File: src/rtl/cpu_pkg.sv
// Shared types and constants for the MIPS pipeline: bubble encoding, reset PC
// and the IF/ID pipeline-register payload.
package cpu_pkg;

   localparam logic [31:0] NOP_WORD         = 32'h0000_0000;  // sll $0,$0,0
   localparam logic [31:0] RESET_PC_DEFAULT = 32'h0000_0000;

   typedef struct packed {
      logic [31:0] inst;
      logic [31:0] pc_plus4;
      logic        valid;
   } if_id_t;

   // j-type target: region bits of the delay-slot PC plus the word index.
   function automatic logic [31:0] jump_target(input logic [3:0]  region,
                                               input logic [25:0] index);
      return {region, index, 2'b00};
   endfunction

   function automatic if_id_t make_bubble(input logic [31:0] nop);
      if_id_t b;
      b.inst     = nop;
      b.pc_plus4 = 32'h0000_0000;
      b.valid    = 1'b0;
      return b;
   endfunction

endpackage

File: src/rtl/ctrl_bus_if.sv
// Clock and synchronous active-high reset distributed to pipeline stages.
interface ctrl_bus_if (
   input logic clk,
   input logic reset
);

   modport central (input clk, input reset);

endinterface

File: src/rtl/mem_bus_if.sv
// Combinational-read memory port: address out, data back in the same cycle.
interface mem_bus_if;

   logic [31:0] addr;
   logic [31:0] data;

   modport central (output addr, input data);
   modport memory  (input addr, output data);

endinterface

File: src/rtl/ff.sv
// Generic register with clock enable and synchronous active-high reset.
module ff #(
   parameter int                 WIDTH     = 32,
   parameter logic [WIDTH-1:0]   RESET_VAL = '0
) (
   input  logic             clk,
   input  logic             reset,
   input  logic             en,
   input  logic [WIDTH-1:0] d,
   output logic [WIDTH-1:0] q
);

   // NOTE: sequential state is always written with <=, so every register
   // samples the pre-edge value of its neighbours regardless of block order.
   always_ff @(posedge clk) begin
      if (reset)
         q <= RESET_VAL;
      else if (en)
         q <= d;
   end

endmodule

File: src/rtl/if_id_reg.sv
// IF/ID pipeline register: synchronous clear to a bubble beats enable.
module if_id_reg
   import cpu_pkg::*;
#(
   parameter logic [31:0] NOP = NOP_WORD
) (
   input  logic   clk,
   input  logic   reset,
   input  logic   en,
   input  logic   clear,
   input  if_id_t d,
   output if_id_t q
);

   // A redirect squashes the slot even while the hazard unit is stalling.
   always_ff @(posedge clk) begin
      if (reset || clear)
         q <= make_bubble(NOP);
      else if (en)
         q <= d;
   end

endmodule

File: src/rtl/mux2.sv
// Two-input word multiplexer; sel=1 picks b.
module mux2 #(
   parameter int WIDTH = 32
) (
   input  logic             sel,
   input  logic [WIDTH-1:0] a,
   input  logic [WIDTH-1:0] b,
   output logic [WIDTH-1:0] y
);

   assign y = sel ? b : a;

endmodule

File: src/rtl/fetch_stage.sv
// Instruction-fetch stage: PC register, redirect selection (branch from EX,
// jump decoded from IF/ID), IF/ID latch and fetch/flush event counters.
module fetch_stage
   import cpu_pkg::*;
#(
   parameter logic [31:0] RESET_PC = RESET_PC_DEFAULT,
   parameter logic [31:0] NOP      = NOP_WORD
) (
   ctrl_bus_if.central  ctrl_bus,
   mem_bus_if.central   imem_bus,
   input  logic         stall,
   input  logic         jmp,
   input  logic         br_taken,
   input  logic [31:0]  br_target,
   output logic [31:0]  pc,
   output logic [31:0]  id_inst,
   output logic [31:0]  id_pc_plus4,
   output logic         id_valid,
   output logic [31:0]  fetch_cnt,
   output logic [31:0]  flush_cnt
);

   logic        clk;
   logic        reset;
   logic [31:0] pc_plus4;
   logic [31:0] jmp_target;
   logic [31:0] redirect_target;
   logic [31:0] pc_next;
   logic        jmp_take;
   logic        redirect;
   logic        pc_en;
   logic        advance;
   if_id_t      id_d;
   if_id_t      id_q;

   assign clk   = ctrl_bus.clk;
   assign reset = ctrl_bus.reset;

   assign imem_bus.addr = pc;
   assign pc_plus4      = pc + 32'd4;
   assign jmp_target    = jump_target(id_q.pc_plus4[31:28], id_q.inst[25:0]);

   // A jump from an empty IF/ID slot is a protocol error and is ignored;
   // a stalled jump waits, but a taken branch overrides everything.
   assign jmp_take = jmp && id_q.valid && !stall;
   assign redirect = br_taken || jmp_take;
   assign pc_en    = br_taken || !stall;
   assign advance  = !redirect && !stall;

   mux2 #(.WIDTH(32)) u_target_mux (
      .sel (br_taken),
      .a   (jmp_target),
      .b   (br_target),
      .y   (redirect_target)
   );

   mux2 #(.WIDTH(32)) u_pc_mux (
      .sel (redirect),
      .a   (pc_plus4),
      .b   (redirect_target),
      .y   (pc_next)
   );

   ff #(.WIDTH(32), .RESET_VAL(RESET_PC)) u_pc_reg (
      .clk   (clk),
      .reset (reset),
      .en    (pc_en),
      .d     (pc_next),
      .q     (pc)
   );

   // NOTE: every field is assigned unconditionally, so no latch is inferred.
   always_comb begin
      id_d.inst     = imem_bus.data;
      id_d.pc_plus4 = pc_plus4;
      id_d.valid    = 1'b1;
   end

   if_id_reg #(.NOP(NOP)) u_if_id (
      .clk   (clk),
      .reset (reset),
      .en    (!stall),
      .clear (redirect),
      .d     (id_d),
      .q     (id_q)
   );

   assign id_inst     = id_q.inst;
   assign id_pc_plus4 = id_q.pc_plus4;
   assign id_valid    = id_q.valid;

   // Free-running event counters; both wrap modulo 2^32.
   always_ff @(posedge clk) begin
      if (reset) begin
         fetch_cnt <= 32'd0;
         flush_cnt <= 32'd0;
      end else begin
         if (advance)
            fetch_cnt <= fetch_cnt + 32'd1;
         if (br_taken && id_q.valid)
            flush_cnt <= flush_cnt + 32'd1;
      end
   end

endmodule

File: src/flat_wrapper.sv
// flat-port wrapper written by rule: the top's interface ports become plain ports
module fetch_stage_flat import cpu_pkg::*;
#(
   parameter logic [31:0] RESET_PC = RESET_PC_DEFAULT,
   parameter logic [31:0] NOP      = NOP_WORD
)
  (stall, jmp, br_taken, br_target, pc, id_inst, id_pc_plus4, id_valid, fetch_cnt, flush_cnt, clk, reset, imem_bus_addr, imem_bus_data);
  ctrl_bus_if ctrl_bus_i (.clk(clk), .reset(reset));
  mem_bus_if imem_bus_i ();
  input  logic stall;
  input  logic jmp;
  input  logic br_taken;
  input  logic [31:0] br_target;
  output logic [31:0] pc;
  output logic [31:0] id_inst;
  output logic [31:0] id_pc_plus4;
  output logic id_valid;
  output logic [31:0] fetch_cnt;
  output logic [31:0] flush_cnt;
  input wire logic clk;
  input wire logic reset;
  output wire logic [$bits(imem_bus_i.addr)-1:0] imem_bus_addr;
  input wire logic [$bits(imem_bus_i.data)-1:0] imem_bus_data;
  assign imem_bus_addr = imem_bus_i.addr;
  assign imem_bus_i.data = imem_bus_data;
  fetch_stage #(.RESET_PC(RESET_PC), .NOP(NOP)) u_core (.ctrl_bus(ctrl_bus_i), .imem_bus(imem_bus_i), .stall(stall), .jmp(jmp), .br_taken(br_taken), .br_target(br_target), .pc(pc), .id_inst(id_inst), .id_pc_plus4(id_pc_plus4), .id_valid(id_valid), .fetch_cnt(fetch_cnt), .flush_cnt(flush_cnt));
endmodule
File: config.mk
export PLATFORM = asap7
export DESIGN_NAME = fetch_stage_flat
export DESIGN_NICKNAME = d
export VERILOG_FILES = /design/src/rtl/cpu_pkg.sv /design/src/rtl/ctrl_bus_if.sv /design/src/rtl/mem_bus_if.sv /design/src/rtl/ff.sv /design/src/rtl/if_id_reg.sv /design/src/rtl/mux2.sv /design/src/rtl/fetch_stage.sv /design/src/flat_wrapper.sv
export SDC_FILE = /design/constraint.sdc
export NUM_CORES = 1
export LEC_CHECK = 0
export BUFFER_PORTS_ARGS = -buffer_cell BUFx2_ASAP7_75t_R
export CORE_MARGIN = 1.2
export CORE_UTILIZATION = 54
export CORNER = BC
export DETAILED_ROUTE_END_ITERATION = 10
export PLACE_DENSITY_LB_ADDON = 0.12
export REMOVE_ABC_BUFFERS = 1
export SLEW_MARGIN = 20
export SYNTH_ARGS = -nofsm -noshare
export SYNTH_HDL_FRONTEND = slang
export SYNTH_SLANG_ARGS = --single-unit
export TNS_END_PERCENT = 100
File: constraint.sdc
# times in ps, capacitances in fF
create_clock -name clk -period 310 [get_ports clk]
set_input_delay 15.5 -clock clk [delete_from_list [all_inputs] [get_ports clk]]
set_output_delay 15.5 -clock clk [all_outputs]
set_load 1 [all_outputs]
==> summary.md, run 1 <==
| Metric | Value |
|---|---|
| Slew headroom | `0.525` |
| Mapped Cells | `1010` |
| Tmin final | `272 ps` |
| Slowest stage delay, CP | `48 ps` |
| FF-to-FF End | `u_core.fetch_cnt[29]` |
| Synth Cell Area | `123 sq um` |
| FMAX | `3.68 GHz` |
| Asr flop ratio synth | `0` |
| Placed cell count | `1306` |
| CTS resizes | `0` |
| Crit path kind | `flip-flop to flip-flop` |
| Remaining Overflow, GRT | `0` |
| Initial drt markers | `212` |
| Routed Antenna Nets | `0` |
| Vias per cell | `6.98` |
| Leak | `98.2 nW` |
| Ys Warns | `1` |
| Yosys cell types | `39` |
| Crit path launch type | `flip-flop` |
| Worst endpoint required time | `361 ps` |
| I/O pins | `262` |
| Via count | `10100` |
| Area contributors post-synth | `DFFHQNx1, INVx1, OA211x2` |
| Seq/Total Area, Yosys | `0.382` |
| Setup bufs post-CTS | `0` |
| Row count | `55` |
| Unrepaired setup endpoints after global routing | `no` |
| Worst r2r path cells | `6` |
| Top fanout value on the critical path | `11` |
| Die width | `17.5 um` |
| Slew @ Worst Pin | `152 ps` |
| Root Buffer | `BUFx4` |
| RR Startpoint | `u_core.fetch_cnt[9]` |
| Htree depth | `4` |
| Vias in the first global route | `9353` |
| Average size of a mapped cell | `0.122 sq um` |
| Cell Chain, Critical Path | `OR5x2 > OR5x1 > OR4x2 > OR3x1 > OR3x1 > AOI21x1` |
| Post-detail-place hpwl | `2130 um` |
| Slew Viols, Final | `0` |
| Clock slew at reported path FFs | `13 ps` |
| Largest area contributor in the netlist | `DFFHQNx1` |
| Initial core utilization | `0.552` |
| CTS Sinks | `161` |
| #FFs+latches synth | `161` |
| Crit path top cell by count | `OR3x1` |
| Crit path launch | `u_core.fetch_cnt[9]` |
| Number of hold buffers added after CTS | `104` |
| Final nets | `1391` |
| Final WL | `2990 um` |
| FILL cells | `1247` |
| Worst reg2reg setup slack | `38 ps` |
| Finished Layout Cells | `1445` |
| Ant diodes | `0` |
| Num CTS Buffers | `17` |
| Gpl congestion | `0.582` |
| Skew final | `4.41 ps` |
| Avg WL per Cell | `2.07 um` |
| Maxcap violations | `0` |
| Share of layout cells above drive strength 1 | `0.494` |
| Final setup fails | `0` |
| Pwr Density | `12400 nW/um^2` |
| CTS tree | `built` |
| Die area | `306 sq um` |
| Main flop type after synthesis | `DFFHQNx1` |
| Layout area overhead | `25.1%` |
| Core area | `223 sq um` |
| First-pass DRT Iterations | `4` |
| Clk Latency, worst-skew pair | `63 ps` |
| Worst setup path endpoint | `u_core.fetch_cnt[29]` |
| First-pass GRT wire length | `4600 um` |
| Most instantiated cells after synthesis | `INVx1, DFFHQNx1, BUFx2` |
| DRC viols | `0` |
| Yosys top cell area share | `0.382` |
| Hold slack | `2.75 ps` |
| Die Height | `17.5 um` |
| Peak supply drop | `0.00448 V` |
| Final TNS setup | `0 ps` |
| I/O Buffers | `261` |
| Worst setup EP type | `flip-flop` |
| Worst path arrival time | `323 ps` |
| GRT Util Overall | `0.116` |
| Endpoints failing hold | `0` |
| Status | `completed` |
| Hold/Removal Path Class | `input port to flip-flop` |
| Largest net degree at the start of global routing | `77` |
| CTS max path bufs | `2` |
| Count leader, synth | `INVx1` |
| Final cycle utilization of the critical path | `0.877` |
| CP max-delay cell | `OR3x1` |
stage by stage:
stage / util / power (mW) / setup WS [ps] / area, sq um
6_report: 0.690 / 1.91 / 38.1 / 154
5_1_grt: 0.690 / 1.95 / 31.0 / 154
4_1_cts: 0.689 / 1.91 / 38.0 / 154
3_5_place_dp: 0.627 / 1.13 / 39.8 / 140
3_3_place_gp: 0.627 / 1.13 / 41.0 / 140
2_1_floorplan: - / 1.02 / 24.6 / 116
final cells by class:
class	instances	area, sq um	area share
clock buffer	22	4.46	0.0290
clock inverter	10	1.68	0.0109
inverter	175	7.67	0.0499
multi-input combinational	583	61.5	0.400
sequential	161	46.9	0.305
tap	110	3.21	0.0209
timing repair buffer	384	28.3	0.184
worst max-delay path: cells and delay by family, from the launching register on:
kind	cells	cell delay [ps]
AOI/OAI and AO/OA	1	10
DFF	1	45
and+or+nand+nor	5	202
where the power goes:
part / internal, mW / switching (mW)
logic: 0.156 / 0.137
clock network: 0.428 / 0.345
registers: 0.817 / 0.0247
worst min path at each step:
stage | slack (ps) | end | cells after the start | startpoint
6_report | 3 | u_core.u_pc_reg.q[11] | 4 | br_target[11]
5_1_grt | 0.1 | u_core.u_if_id.q[41] | 4 | imem_bus_data[8]
4_1_cts | 0.04 | u_core.u_if_id.q[55] | 4 | imem_bus_data[22]
3_5_place_dp | 30 | u_core.u_pc_reg.q[0] | 3 | br_target[0]
3_3_place_gp | 30 | u_core.u_pc_reg.q[0] | 3 | br_target[0]
2_1_floorplan | 10 | u_core.flush_cnt[19] | 1 | reset
cell families (layout without fill, tap and decap cells):
family,count (synthesis),in the layout,synth area share
flops,161,161,0.382
xor+xnor,39,39,0.0510
compound gates,213,213,0.201
simple gates,331,331,0.248
buf+inv,266,591,0.118
registers in the layout, indices dropped and copies added (netlist names):
register	flops
u_core.fetch_cnt	32
u_core.u_if_id.q	65
u_core.flush_cnt	32
u_core.u_pc_reg.q	32
layer usage:
metal / wire length (um) / up-vias / share of wire / track usage
M7: 0 / - / 0 / 0
M2: 1120 / 5359 / 0.38 / 0.254
M3: 1440 / 619 / 0.48 / 0.239
M4: 308 / 144 / 0.10 / 0.0402
M5: 115 / 0 / 0.038 / 0.0321
M6: 0 / 0 / 0 / 0
M1: - / 3959 / - / -
cell usage in the layout (no fill, tap or decap), types with 9 or more instances in the layout:
master,count
AND2x2,53
AND3x1,37
AND4x1,9
AO21x1,37
AO221x1,9
AOI21x1,17
BUFx10,16
BUFx2,369
BUFx3,14
DFFHQNx1,161
INVx1,174
NAND2x1,43
NOR2x1,27
OA211x2,59
OA21x2,29
OAI21x1,33
OR2x2,47
OR3x1,59
OR4x1,26
OR5x1,13
XNOR2x2,38
Power figures use the tool's default switching activity.
==> inputs of run 2 (changes only) <==
--- a/config.mk
+++ b/config.mk
@@ -7,7 +7,7 @@
 export LEC_CHECK = 0
 export BUFFER_PORTS_ARGS = -buffer_cell BUFx2_ASAP7_75t_R
 export CORE_MARGIN = 1.2
-export CORE_UTILIZATION = 54
+export CORE_UTILIZATION = 55
 export CORNER = BC
 export DETAILED_ROUTE_END_ITERATION = 10
 export PLACE_DENSITY_LB_ADDON = 0.12
@@ -15,5 +15,7 @@
 export SLEW_MARGIN = 20
 export SYNTH_ARGS = -nofsm -noshare
 export SYNTH_HDL_FRONTEND = slang
+export SYNTH_HIERARCHICAL = 1
+export SYNTH_MINIMUM_KEEP_SIZE = 0
 export SYNTH_SLANG_ARGS = --single-unit
 export TNS_END_PERCENT = 100
==> constraint.sdc (replaced) <==
# times in ps, capacitances in fF
create_clock -name clk -period 283 [get_ports clk]
set_input_delay 14.15 -clock clk [delete_from_list [all_inputs] [get_ports clk]]
set_output_delay 14.15 -clock clk [all_outputs]
set_load 1 [all_outputs]
==> run 2 against run 1 <==
- synthesized area is 10% higher
- non-clock buffer count down 19
- critical path type unchanged
- combinational power fell by 5%
- largest power group is now clock
==> summary.md, run 2 <==
| Metric | Value |
|---|---|
| Largest net degree at the start of global routing | `67 (-13%)` |
| Root Buffer | `BUFx4` |
| Most instantiated cells after synthesis | `INVx1, DFFHQNx1, AND2x2` |
| Hold/Removal Path Class | `input port to flip-flop` |
| Setup WS pre-CTS | `26.4 ps (-13.4 ps)` |
| Endpoints failing hold | `0 (unchanged)` |
| Initial core utilization | `0.563 (+0.0119)` |
| Top reg by flops | `u_core/u_if_id/q` |
| Mapped Cells | `1123 (+11%)` |
| Ys Warns | `37 (+36)` |
| Status | `completed` |
| Slew @ Worst Pin | `223 ps (+70.9 ps)` |
| GRT Util Overall | `0.105 (-0.0111)` |
| Synth Cell Area | `135 sq um (+10%)` |
| Avg WL per Cell | `1.86 um (-10%)` |
| Yosys top cell area share | `0.347 (-0.0349)` |
| Initial drt markers | `232 (+9.4%)` |
| Fin util | `0.679 (-0.0109)` |
| Via count | `9983 (-0.97%)` |
| Largest area contributor in the netlist | `DFFHQNx1` |
| Slew headroom | `0.304 (-0.221)` |
| Yosys cell types | `41 (+5.1%)` |
| Leak | `112 nW (+14%)` |
| Hold_sp | `imem_bus_data[11]` |
| Worst endpoint required time | `330 ps (-30 ps)` |
| First-pass GRT wire length | `4510 um (-2.0%)` |
| Routed M4 length | `265 um (-14%)` |
| Die Height | `18.1 um (+3.4%)` |
| Clock slew at reported path FFs | `14 ps (about the same)` |
| Htree depth | `4 (unchanged)` |
| Pwr Density | `13200 nW/um^2 (+6.4%)` |
| Unrepaired setup endpoints after global routing | `no` |
| I/O Buffers | `261 (unchanged)` |
| Core area | `240 sq um (+7.7%)` |
| Main flop type after synthesis | `DFFHQNx1` |
| Seq/Total Area, Yosys | `0.347 (-0.0349)` |
| Wire length on M3 | `1330 um (-7.8%)` |
| Worst reg2reg setup slack | `20 ps (-18 ps)` |
| Asr flop ratio synth | `0 (unchanged)` |
| Max reg flops | `65 (unchanged)` |
| Most frequent cells in the layout | `BUFx2, INVx1, DFFHQNx1, AND2x2, OA21x2` |
| Crit path launch | `u_core/u_pc_reg/q[4]` |
| Die area | `327 sq um (+6.9%)` |
| DRC viols | `0 (unchanged)` |
| Finished Layout Cells | `1545 (+6.9%)` |
| Tmin final | `263 ps (-8.95 ps)` |
| Gpl congestion | `0.538 (-7.5%)` |
| Routed Antenna Nets | `0 (unchanged)` |
| Final nets | `1487 (+6.9%)` |
| CTS tree | `built` |
| Remaining Overflow, GRT | `0 (unchanged)` |
| CTS Sinks | `161 (unchanged)` |
| Die width | `18.1 um (+3.4%)` |
| RR Startpoint | `u_core/u_pc_reg/q[4]` |
| Post-detail-place hpwl | `2070 um (-2.5%)` |
| Count leader, synth | `INVx1` |
| Share of layout cells above drive strength 1 | `0.545 (+0.0514)` |
| Final cycle utilization of the critical path | `0.929 (+0.0521)` |
| I/O pins | `262 (unchanged)` |
| Final WL | `2870 um (-4.1%)` |
| Crit path kind | `flip-flop to flip-flop` |
| Layout area overhead | `20.5%` |
| Post-route setup slack | `20.1 ps (-18.1 ps)` |
| Num CTS Buffers | `17 (unchanged)` |
| Ant diodes | `0 (unchanged)` |
| Vias per cell | `6.46 (-7.4%)` |
| Worst setup EP type | `flip-flop` |
| Maxcap violations | `0 (unchanged)` |
| Worst path arrival time | `310 ps (-12 ps)` |
| CTS max path bufs | `2 (unchanged)` |
| Slew Viols, Final | `0 (unchanged)` |
| Crit path launch type | `flip-flop` |
| Final setup fails | `0 (unchanged)` |
| Average size of a mapped cell | `0.121 sq um (-1.0%)` |
| Clk Latency, worst-skew pair | `64 ps (about the same)` |
| First-pass DRT Iterations | `4 (unchanged)` |
| #FFs+latches synth | `161 (unchanged)` |
| Most common cell after layout, fill and taps aside | `BUFx2` |
| Row count | `57 (+3.6%)` |
| Skew final | `4.82 ps (+0.414 ps)` |
| Vias in the first global route | `9439 (+0.92%)` |
| M2 wire length | `1140 um (+1.6%)` |
| Placed cell count | `1425 (+9.1%)` |
| Peak supply drop | `0.00530 V (+18%)` |
| FMAX | `3.80 GHz (+3.4%)` |
| Area contributors post-synth | `DFFHQNx1, AND2x2, OA21x2` |
| Top fanout value on the critical path | `6 (-5)` |
==> run 2: cell types whose count changed after synthesis, moves of 13 or more <==
cell,before,now
AND2x2,53,140
AO21x2,0,60
OA211x2,59,5
NOR2x1,27,70
OA21x2,29,71
BUFx2,86,45
AO21x1,37,7
OR3x1,59,36
XOR2x2,0,21
XNOR2x2,38,18
BUFx6f,3,21
AOI21x1,17,34
OAI21x1,33,20
==> run 2: report_power, final <==
part | internal [mW] | switching [mW]
logic | 0.148 | 0.131
clock network | 0.603 | 0.380
registers | 0.880 | 0.0108
total | 1.63 | 0.521
==> run 2: final timing paths <==
path	to	cells after the start
worst max register to register	u_core/u_pc_reg/q[31]	9
worst max-delay path	u_core/u_pc_reg/q[31]	9
worst min register to register	u_core/fetch_cnt[29]	1
worst min-delay path	u_core/u_if_id/q[44]	5
==> run 2: metrics by stage <==
| step | hold slack (ps) | power, mW | setup TNS, ps | cell area (sq um) |
|---|---|---|---|---|
| 2_1_floorplan | 8.88 | 1.10 | -27340 | 126 |
| 3_3_place_gp | 38.9 | 1.17 | 0 | 150 |
| 3_5_place_dp | 39.1 | 1.17 | 0 | 150 |
| 4_1_cts | 0.0891 | 2.16 | 0 | 163 |
| 5_1_grt | 0.0279 | 2.20 | 0 | 163 |
| 6_report | 1.73 | 2.15 | 0 | 163 |
==> run 2: area by class of cell <==
| type | instances | area, sq um |
|---|---|---|
| fill | 1349 | 77.1 |
| multi-input combinational | 703 | 71.4 |
| inverter | 167 | 7.36 |
| tie | 3 | 0.131 |
| sequential | 161 | 46.9 |
| clock inverter | 7 | 1.22 |
| timing repair buffer | 365 | 27.0 |
| tap | 114 | 3.32 |
| clock buffer | 25 | 5.77 |
==> run 2: what timing repair did <==
| action | CTS | global route |
|---|---|---|
| resized for setup | 0 | 0 |
| setup buffers | 0 | 0 |
| hold buffers | 84 | 4 |
| endpoints found under the hold margin | 39 | 4 |
==> run 2: critical path, stage by stage, from the launching register on <==
cell	delay, ps
DFFHQNx1	38
INVx1	21
AND5x2	38
AND3x1	30
AND3x4	28
AND5x1	32
XOR2x2	27
AO21x2	16
NAND2x1	7
AOI21x1	9
==> run 2: cell families (layout without fill, tap and decap cells) <==
logic type,after synthesis,after routing,share of synthesized area
xor gates and xnor gates,47,47,0.0566
AOI/OAI and AO/OA,203,203,0.163
buffers and inverters,257,564,0.126
DFF,161,161,0.347
and+or+nand+nor,453,453,0.308
other,2,3,0.000646
==> run 2: layer usage <==
| metal | vias to the layer above | part of all wire | global-route usage |
|---|---|---|---|
| M1 | 4101 | - | - |
| M2 | 5206 | 0.40 | 0.237 |
| M7 | - | 0 | 0 |
| M6 | 2 | 0 | 0 |
| M4 | 154 | 0.092 | 0.0361 |
| M5 | 2 | 0.045 | 0.0334 |
| M3 | 518 | 0.46 | 0.207 |
==> inputs of run 3 (changes only) <==
--- a/config.mk
+++ b/config.mk
@@ -5,9 +5,10 @@
 export SDC_FILE = /design/constraint.sdc
 export NUM_CORES = 1
 export LEC_CHECK = 0
+export ABC_AREA = 1
 export BUFFER_PORTS_ARGS = -buffer_cell BUFx2_ASAP7_75t_R
 export CORE_MARGIN = 1.2
-export CORE_UTILIZATION = 55
+export CORE_UTILIZATION = 57
 export CORNER = BC
 export DETAILED_ROUTE_END_ITERATION = 10
 export PLACE_DENSITY_LB_ADDON = 0.12
==> run 3 against run 2 <==
- total power up 8.0%
- global-route usage up 1.2 points
- worst hold slack better by 1.9 ps
- first-iteration DRC count down 32%
- setup slack better by 24 ps
- die area up 21%
- clock power down 6.4%
- wire length up 30%
- register-to-register slack better by 24 ps
- critical path depth up 2
- synthesized cell count up 28%
- sequential share of layout area down 6.0 points
- critical path type unchanged
- critical endpoint is now u_core/u_pc_reg/q[25]
- largest cell class unchanged
==> summary.md, run 3 <==
| Metric | Value |
|---|---|
| Clk Latency, worst-skew pair | `65 ps (about the same)` |
| Worst path arrival time | `292 ps (-18 ps)` |
| CP max-delay cell | `DFFHQNx1` |
| Post-detail-place hpwl | `2740 um (+32%)` |
| Final nets | `1879 (+26%)` |
| Skew final | `4.94 ps (+0.121 ps)` |
| Vias per cell | `6.31 (-2.3%)` |
| CTS max path bufs | `2 (unchanged)` |
| Final WL | `3730 um (+30%)` |
| First-pass GRT wire length | `5930 um (+32%)` |
| Most frequent cells in the layout | `BUFx2, NAND2x1, INVx1, DFFHQNx1, NOR2x1` |
| Sw Ratio | `0.290 (+0.0475)` |
| Die area | `395 sq um (+21%)` |
| Setup bufs post-CTS | `0 (unchanged)` |
| Leak | `133 nW (+19%)` |
| Average size of a mapped cell | `0.121 sq um (+0.57%)` |
| Seq/Total Area, Yosys | `0.269 (-0.0775)` |
| Clock slew at reported path FFs | `14 ps (about the same)` |
| WP buf/inv | `1 (unchanged)` |
| Initial core utilization | `0.578 (+0.0148)` |
| Count leader, synth | `NAND2x1` |
| Initial drt markers | `157 (-32%)` |
| Largest family of logic cells by synthesized area | `simple AND/OR/NAND/NOR gates` |
| Final TNS setup | `0 ps (unchanged)` |
| FF/Latch Area | `46.9 sq um (unchanged)` |
| Share of layout cells above drive strength 1 | `0.425 (-0.120)` |
| CTS tree | `built` |
| Layout area overhead | `18.0%` |
| Yosys cell types | `34 (-17%)` |
| M2 usage | `0.262 (+0.0250)` |
| Tot Pwr | `2.32 mW (+8.0%)` |
| Worst endpoint required time | `337 ps (+6 ps)` |
| GRT Max-Usage Layer | `M2` |
| Slowest stage delay, CP | `36 ps (-2 ps)` |
| P_int | `1.65 mW (+1.2%)` |
| Crit path launch type | `flip-flop` |
| Top fanout value on the critical path | `6 (unchanged)` |
| Final setup fails | `0 (unchanged)` |
| Row count | `64 (+12%)` |
| Tmin final | `238 ps (-24.5 ps)` |
| Area contributors post-synth | `DFFHQNx1, NAND2x1, NAND2x2` |
| CTS Sinks | `161 (unchanged)` |
| Sequential power share | `0.388 (-0.026)` |
| M4 Resource Use GR | `0.0430 (+0.00685)` |
| Multi-input gate area | `106 sq um (+49%)` |
| FILL cells | `1684 (+25%)` |
| Pwr Density | `11300 nW/um^2 (-14%)` |
| Cell Chain, Critical Path | `INVx1 > NAND2x1 > NOR2x1 > NAND2x1 > NOR2x1 > NAND2x1 > XNOR2x2 > NAND2x2 > NAND2x2 > NOR2x2 > NOR2x2` |
| M3 Use GR | `0.233 (+0.0252)` |
| Crit path kind | `flip-flop to flip-flop` |
| Critical path depth | `11 (+2)` |
| Worst setup EP type | `flip-flop` |
| Post-synthesis adder-cell area fraction | `0 (unchanged)` |
| Die Height | `19.9 um (+9.9%)` |
| Ant diodes | `0 (unchanged)` |
| DRC viols | `0 (unchanged)` |
| Root Buffer | `BUFx4` |
| Htree depth | `4 (unchanged)` |
| Post-synthesis compound-gate area fraction | `0.112 (-0.0501)` |
| Clock network fraction of total power | `0.396 (-0.061)` |
| Most common cell after layout, fill and taps aside | `BUFx2` |
| Num CTS Buffers | `17 (unchanged)` |
| Maxcap violations | `0 (unchanged)` |
| CP delay by family, top | `simple AND/OR/NAND/NOR gates` |
| Main flop type after synthesis | `DFFHQNx1` |
| Max reg flops | `65 (unchanged)` |
| Slew @ Worst Pin | `128 ps (-94.6 ps)` |
| Slew Viols, Final | `0 (unchanged)` |
| Hold path depth | `8 (+3)` |
| Final cycle utilization of the critical path | `0.843 (-0.0864)` |
| Vias in the first global route | `12100 (+29%)` |
| Status | `completed` |
| #FFs+latches synth | `161 (unchanged)` |
| First-pass DRT Iterations | `4 (unchanged)` |
| Largest net degree at the start of global routing | `63 (-6.0%)` |
| Mapped Cells | `1438 (+28%)` |
| FMAX | `4.19 GHz (+10%)` |
| Ys Warns | `37 (unchanged)` |
| Worst r2r path cells | `11 (+2)` |
| Yosys top cell area share | `0.269 (-0.0775)` |
| Simple-Gate Fraction of Synth Area | `0.471 (+0.164)` |
| I/O Buffers | `261 (unchanged)` |
| Largest area contributor in the netlist | `DFFHQNx1` |
| Unrepaired setup endpoints after global routing | `no` |
| Top reg by flops | `u_core/u_if_id/q` |
| Die width | `19.9 um (+9.9%)` |
| Routed Antenna Nets | `0 (unchanged)` |
| Core area | `301 sq um (+25%)` |
| Gpl congestion | `0.546 (+1.4%)` |
| Xor-xnor portion of the synthesized cell area | `0.0258 (-0.0308)` |
| Endpoints failing hold | `0 (unchanged)` |
| Via count | `12300 (+23%)` |
| Slew headroom | `0.600 (+0.296)` |
| Asr flop ratio synth | `0 (unchanged)` |
| Synth Cell Area | `174 sq um (+29%)` |
| Comb power frac | `0.217 (+0.088)` |
| Peak supply drop | `0.00550 V (+3.9%)` |
| Remaining Overflow, GRT | `0 (unchanged)` |
| Avg WL per Cell | `1.91 um (+3.1%)` |
| Sw power | `673 uW (+29%)` |
| Most instantiated cells after synthesis | `NAND2x1, INVx1, DFFHQNx1` |
| Hold/Removal Path Class | `input port to flip-flop` |
| GRT Util Overall | `0.117 (+0.0123)` |
| Crit path top cell by count | `NAND2x1` |
| I/O pins | `262 (unchanged)` |
[run 3: cell count changes in the layout (fill, tap and decap cells not counted), sizes merged, moves of 63 or more]
cell and change:
NAND2 +400, NOR2 +146, AND2 -111, OA21 -63
BUF +75
[run 3: area by class of cell]
class	instances	share of cell area
multi-input cells	979	0.517
inverters	208	0.0474
repair buffers	440	0.159
flip-flops and latches	161	0.228
clock buffers	25	0.0263
well taps	128	0.0182
tie cells	3	0.000638
clock inverters	7	0.00312
[run 3: logic make-up (layout without fill, tap and decap cells)]
logic type             Yosys count  count (layout)
AO/OA/AOI/OAI                  171             171
flip-flops                     161             161
AND/OR/NAND/NOR                780             780
XOR/XNOR                        28              28
other                            2               3
buffers and inverters          296             680
[run 3: power groups by stage]
stage | logic [mW] | registers (mW) | clock network (mW)
3_3_place_gp | 0.451 | 0.927 | 0
2_1_floorplan | 0.350 | 0.927 | 0
5_1_grt | 0.524 | 0.900 | 0.954
3_5_place_dp | 0.454 | 0.928 | 0
4_1_cts | 0.502 | 0.901 | 0.929
6_report | 0.503 | 0.900 | 0.920
[run 3: stage by stage]
stage	setup WS, ps	hold WS, ps	utilization	std cells	instance area, sq um
detailed placement	43.6	30.0	0.622	1754	188
global route	34.3	3.70	0.682	1951	206
CTS	45.8	0.827	0.682	1951	206
finish	44.5	3.60	0.682	1951	206
floorplan	-293	9.41	-	1351	163
global placement	47.2	29.6	0.622	1754	188
[run 3: repair_timing]
action,in CTS,in global routing
endpoints found under the hold margin,70,0
hold buffers,165,0
resized for setup,0,0
setup endpoints to repair,0,0
[run 3: path summary, 6_finish.rpt]
kind	end	slack (ps)	start
min	u_core/u_pc_reg/q[29]	4	br_target[29]
max	u_core/u_pc_reg/q[25]	45	u_core/u_pc_reg/q[2]
min reg2reg	u_core/fetch_cnt[26]	40	u_core/fetch_cnt[26]
max reg2reg	u_core/u_pc_reg/q[25]	45	u_core/u_pc_reg/q[2]
[run 3: worst reg2reg max path, stage delays in order (launching register included)]
cell and delay, ps:
DFFHQNx1 36, INVx1 18, NAND2x1 20, NOR2x1 18, NAND2x1 30, NOR2x1 26
NAND2x1 13, XNOR2x2 26, NAND2x2 9, NAND2x2 12, NOR2x2 11, NOR2x2 9
[run 3: layer usage]
layer	routed length, um	up-vias
M1	-	5030
M2	1460	6502
M3	1760	607
M4	355	172
M5	157	0
M6	0	0
M7	0	-
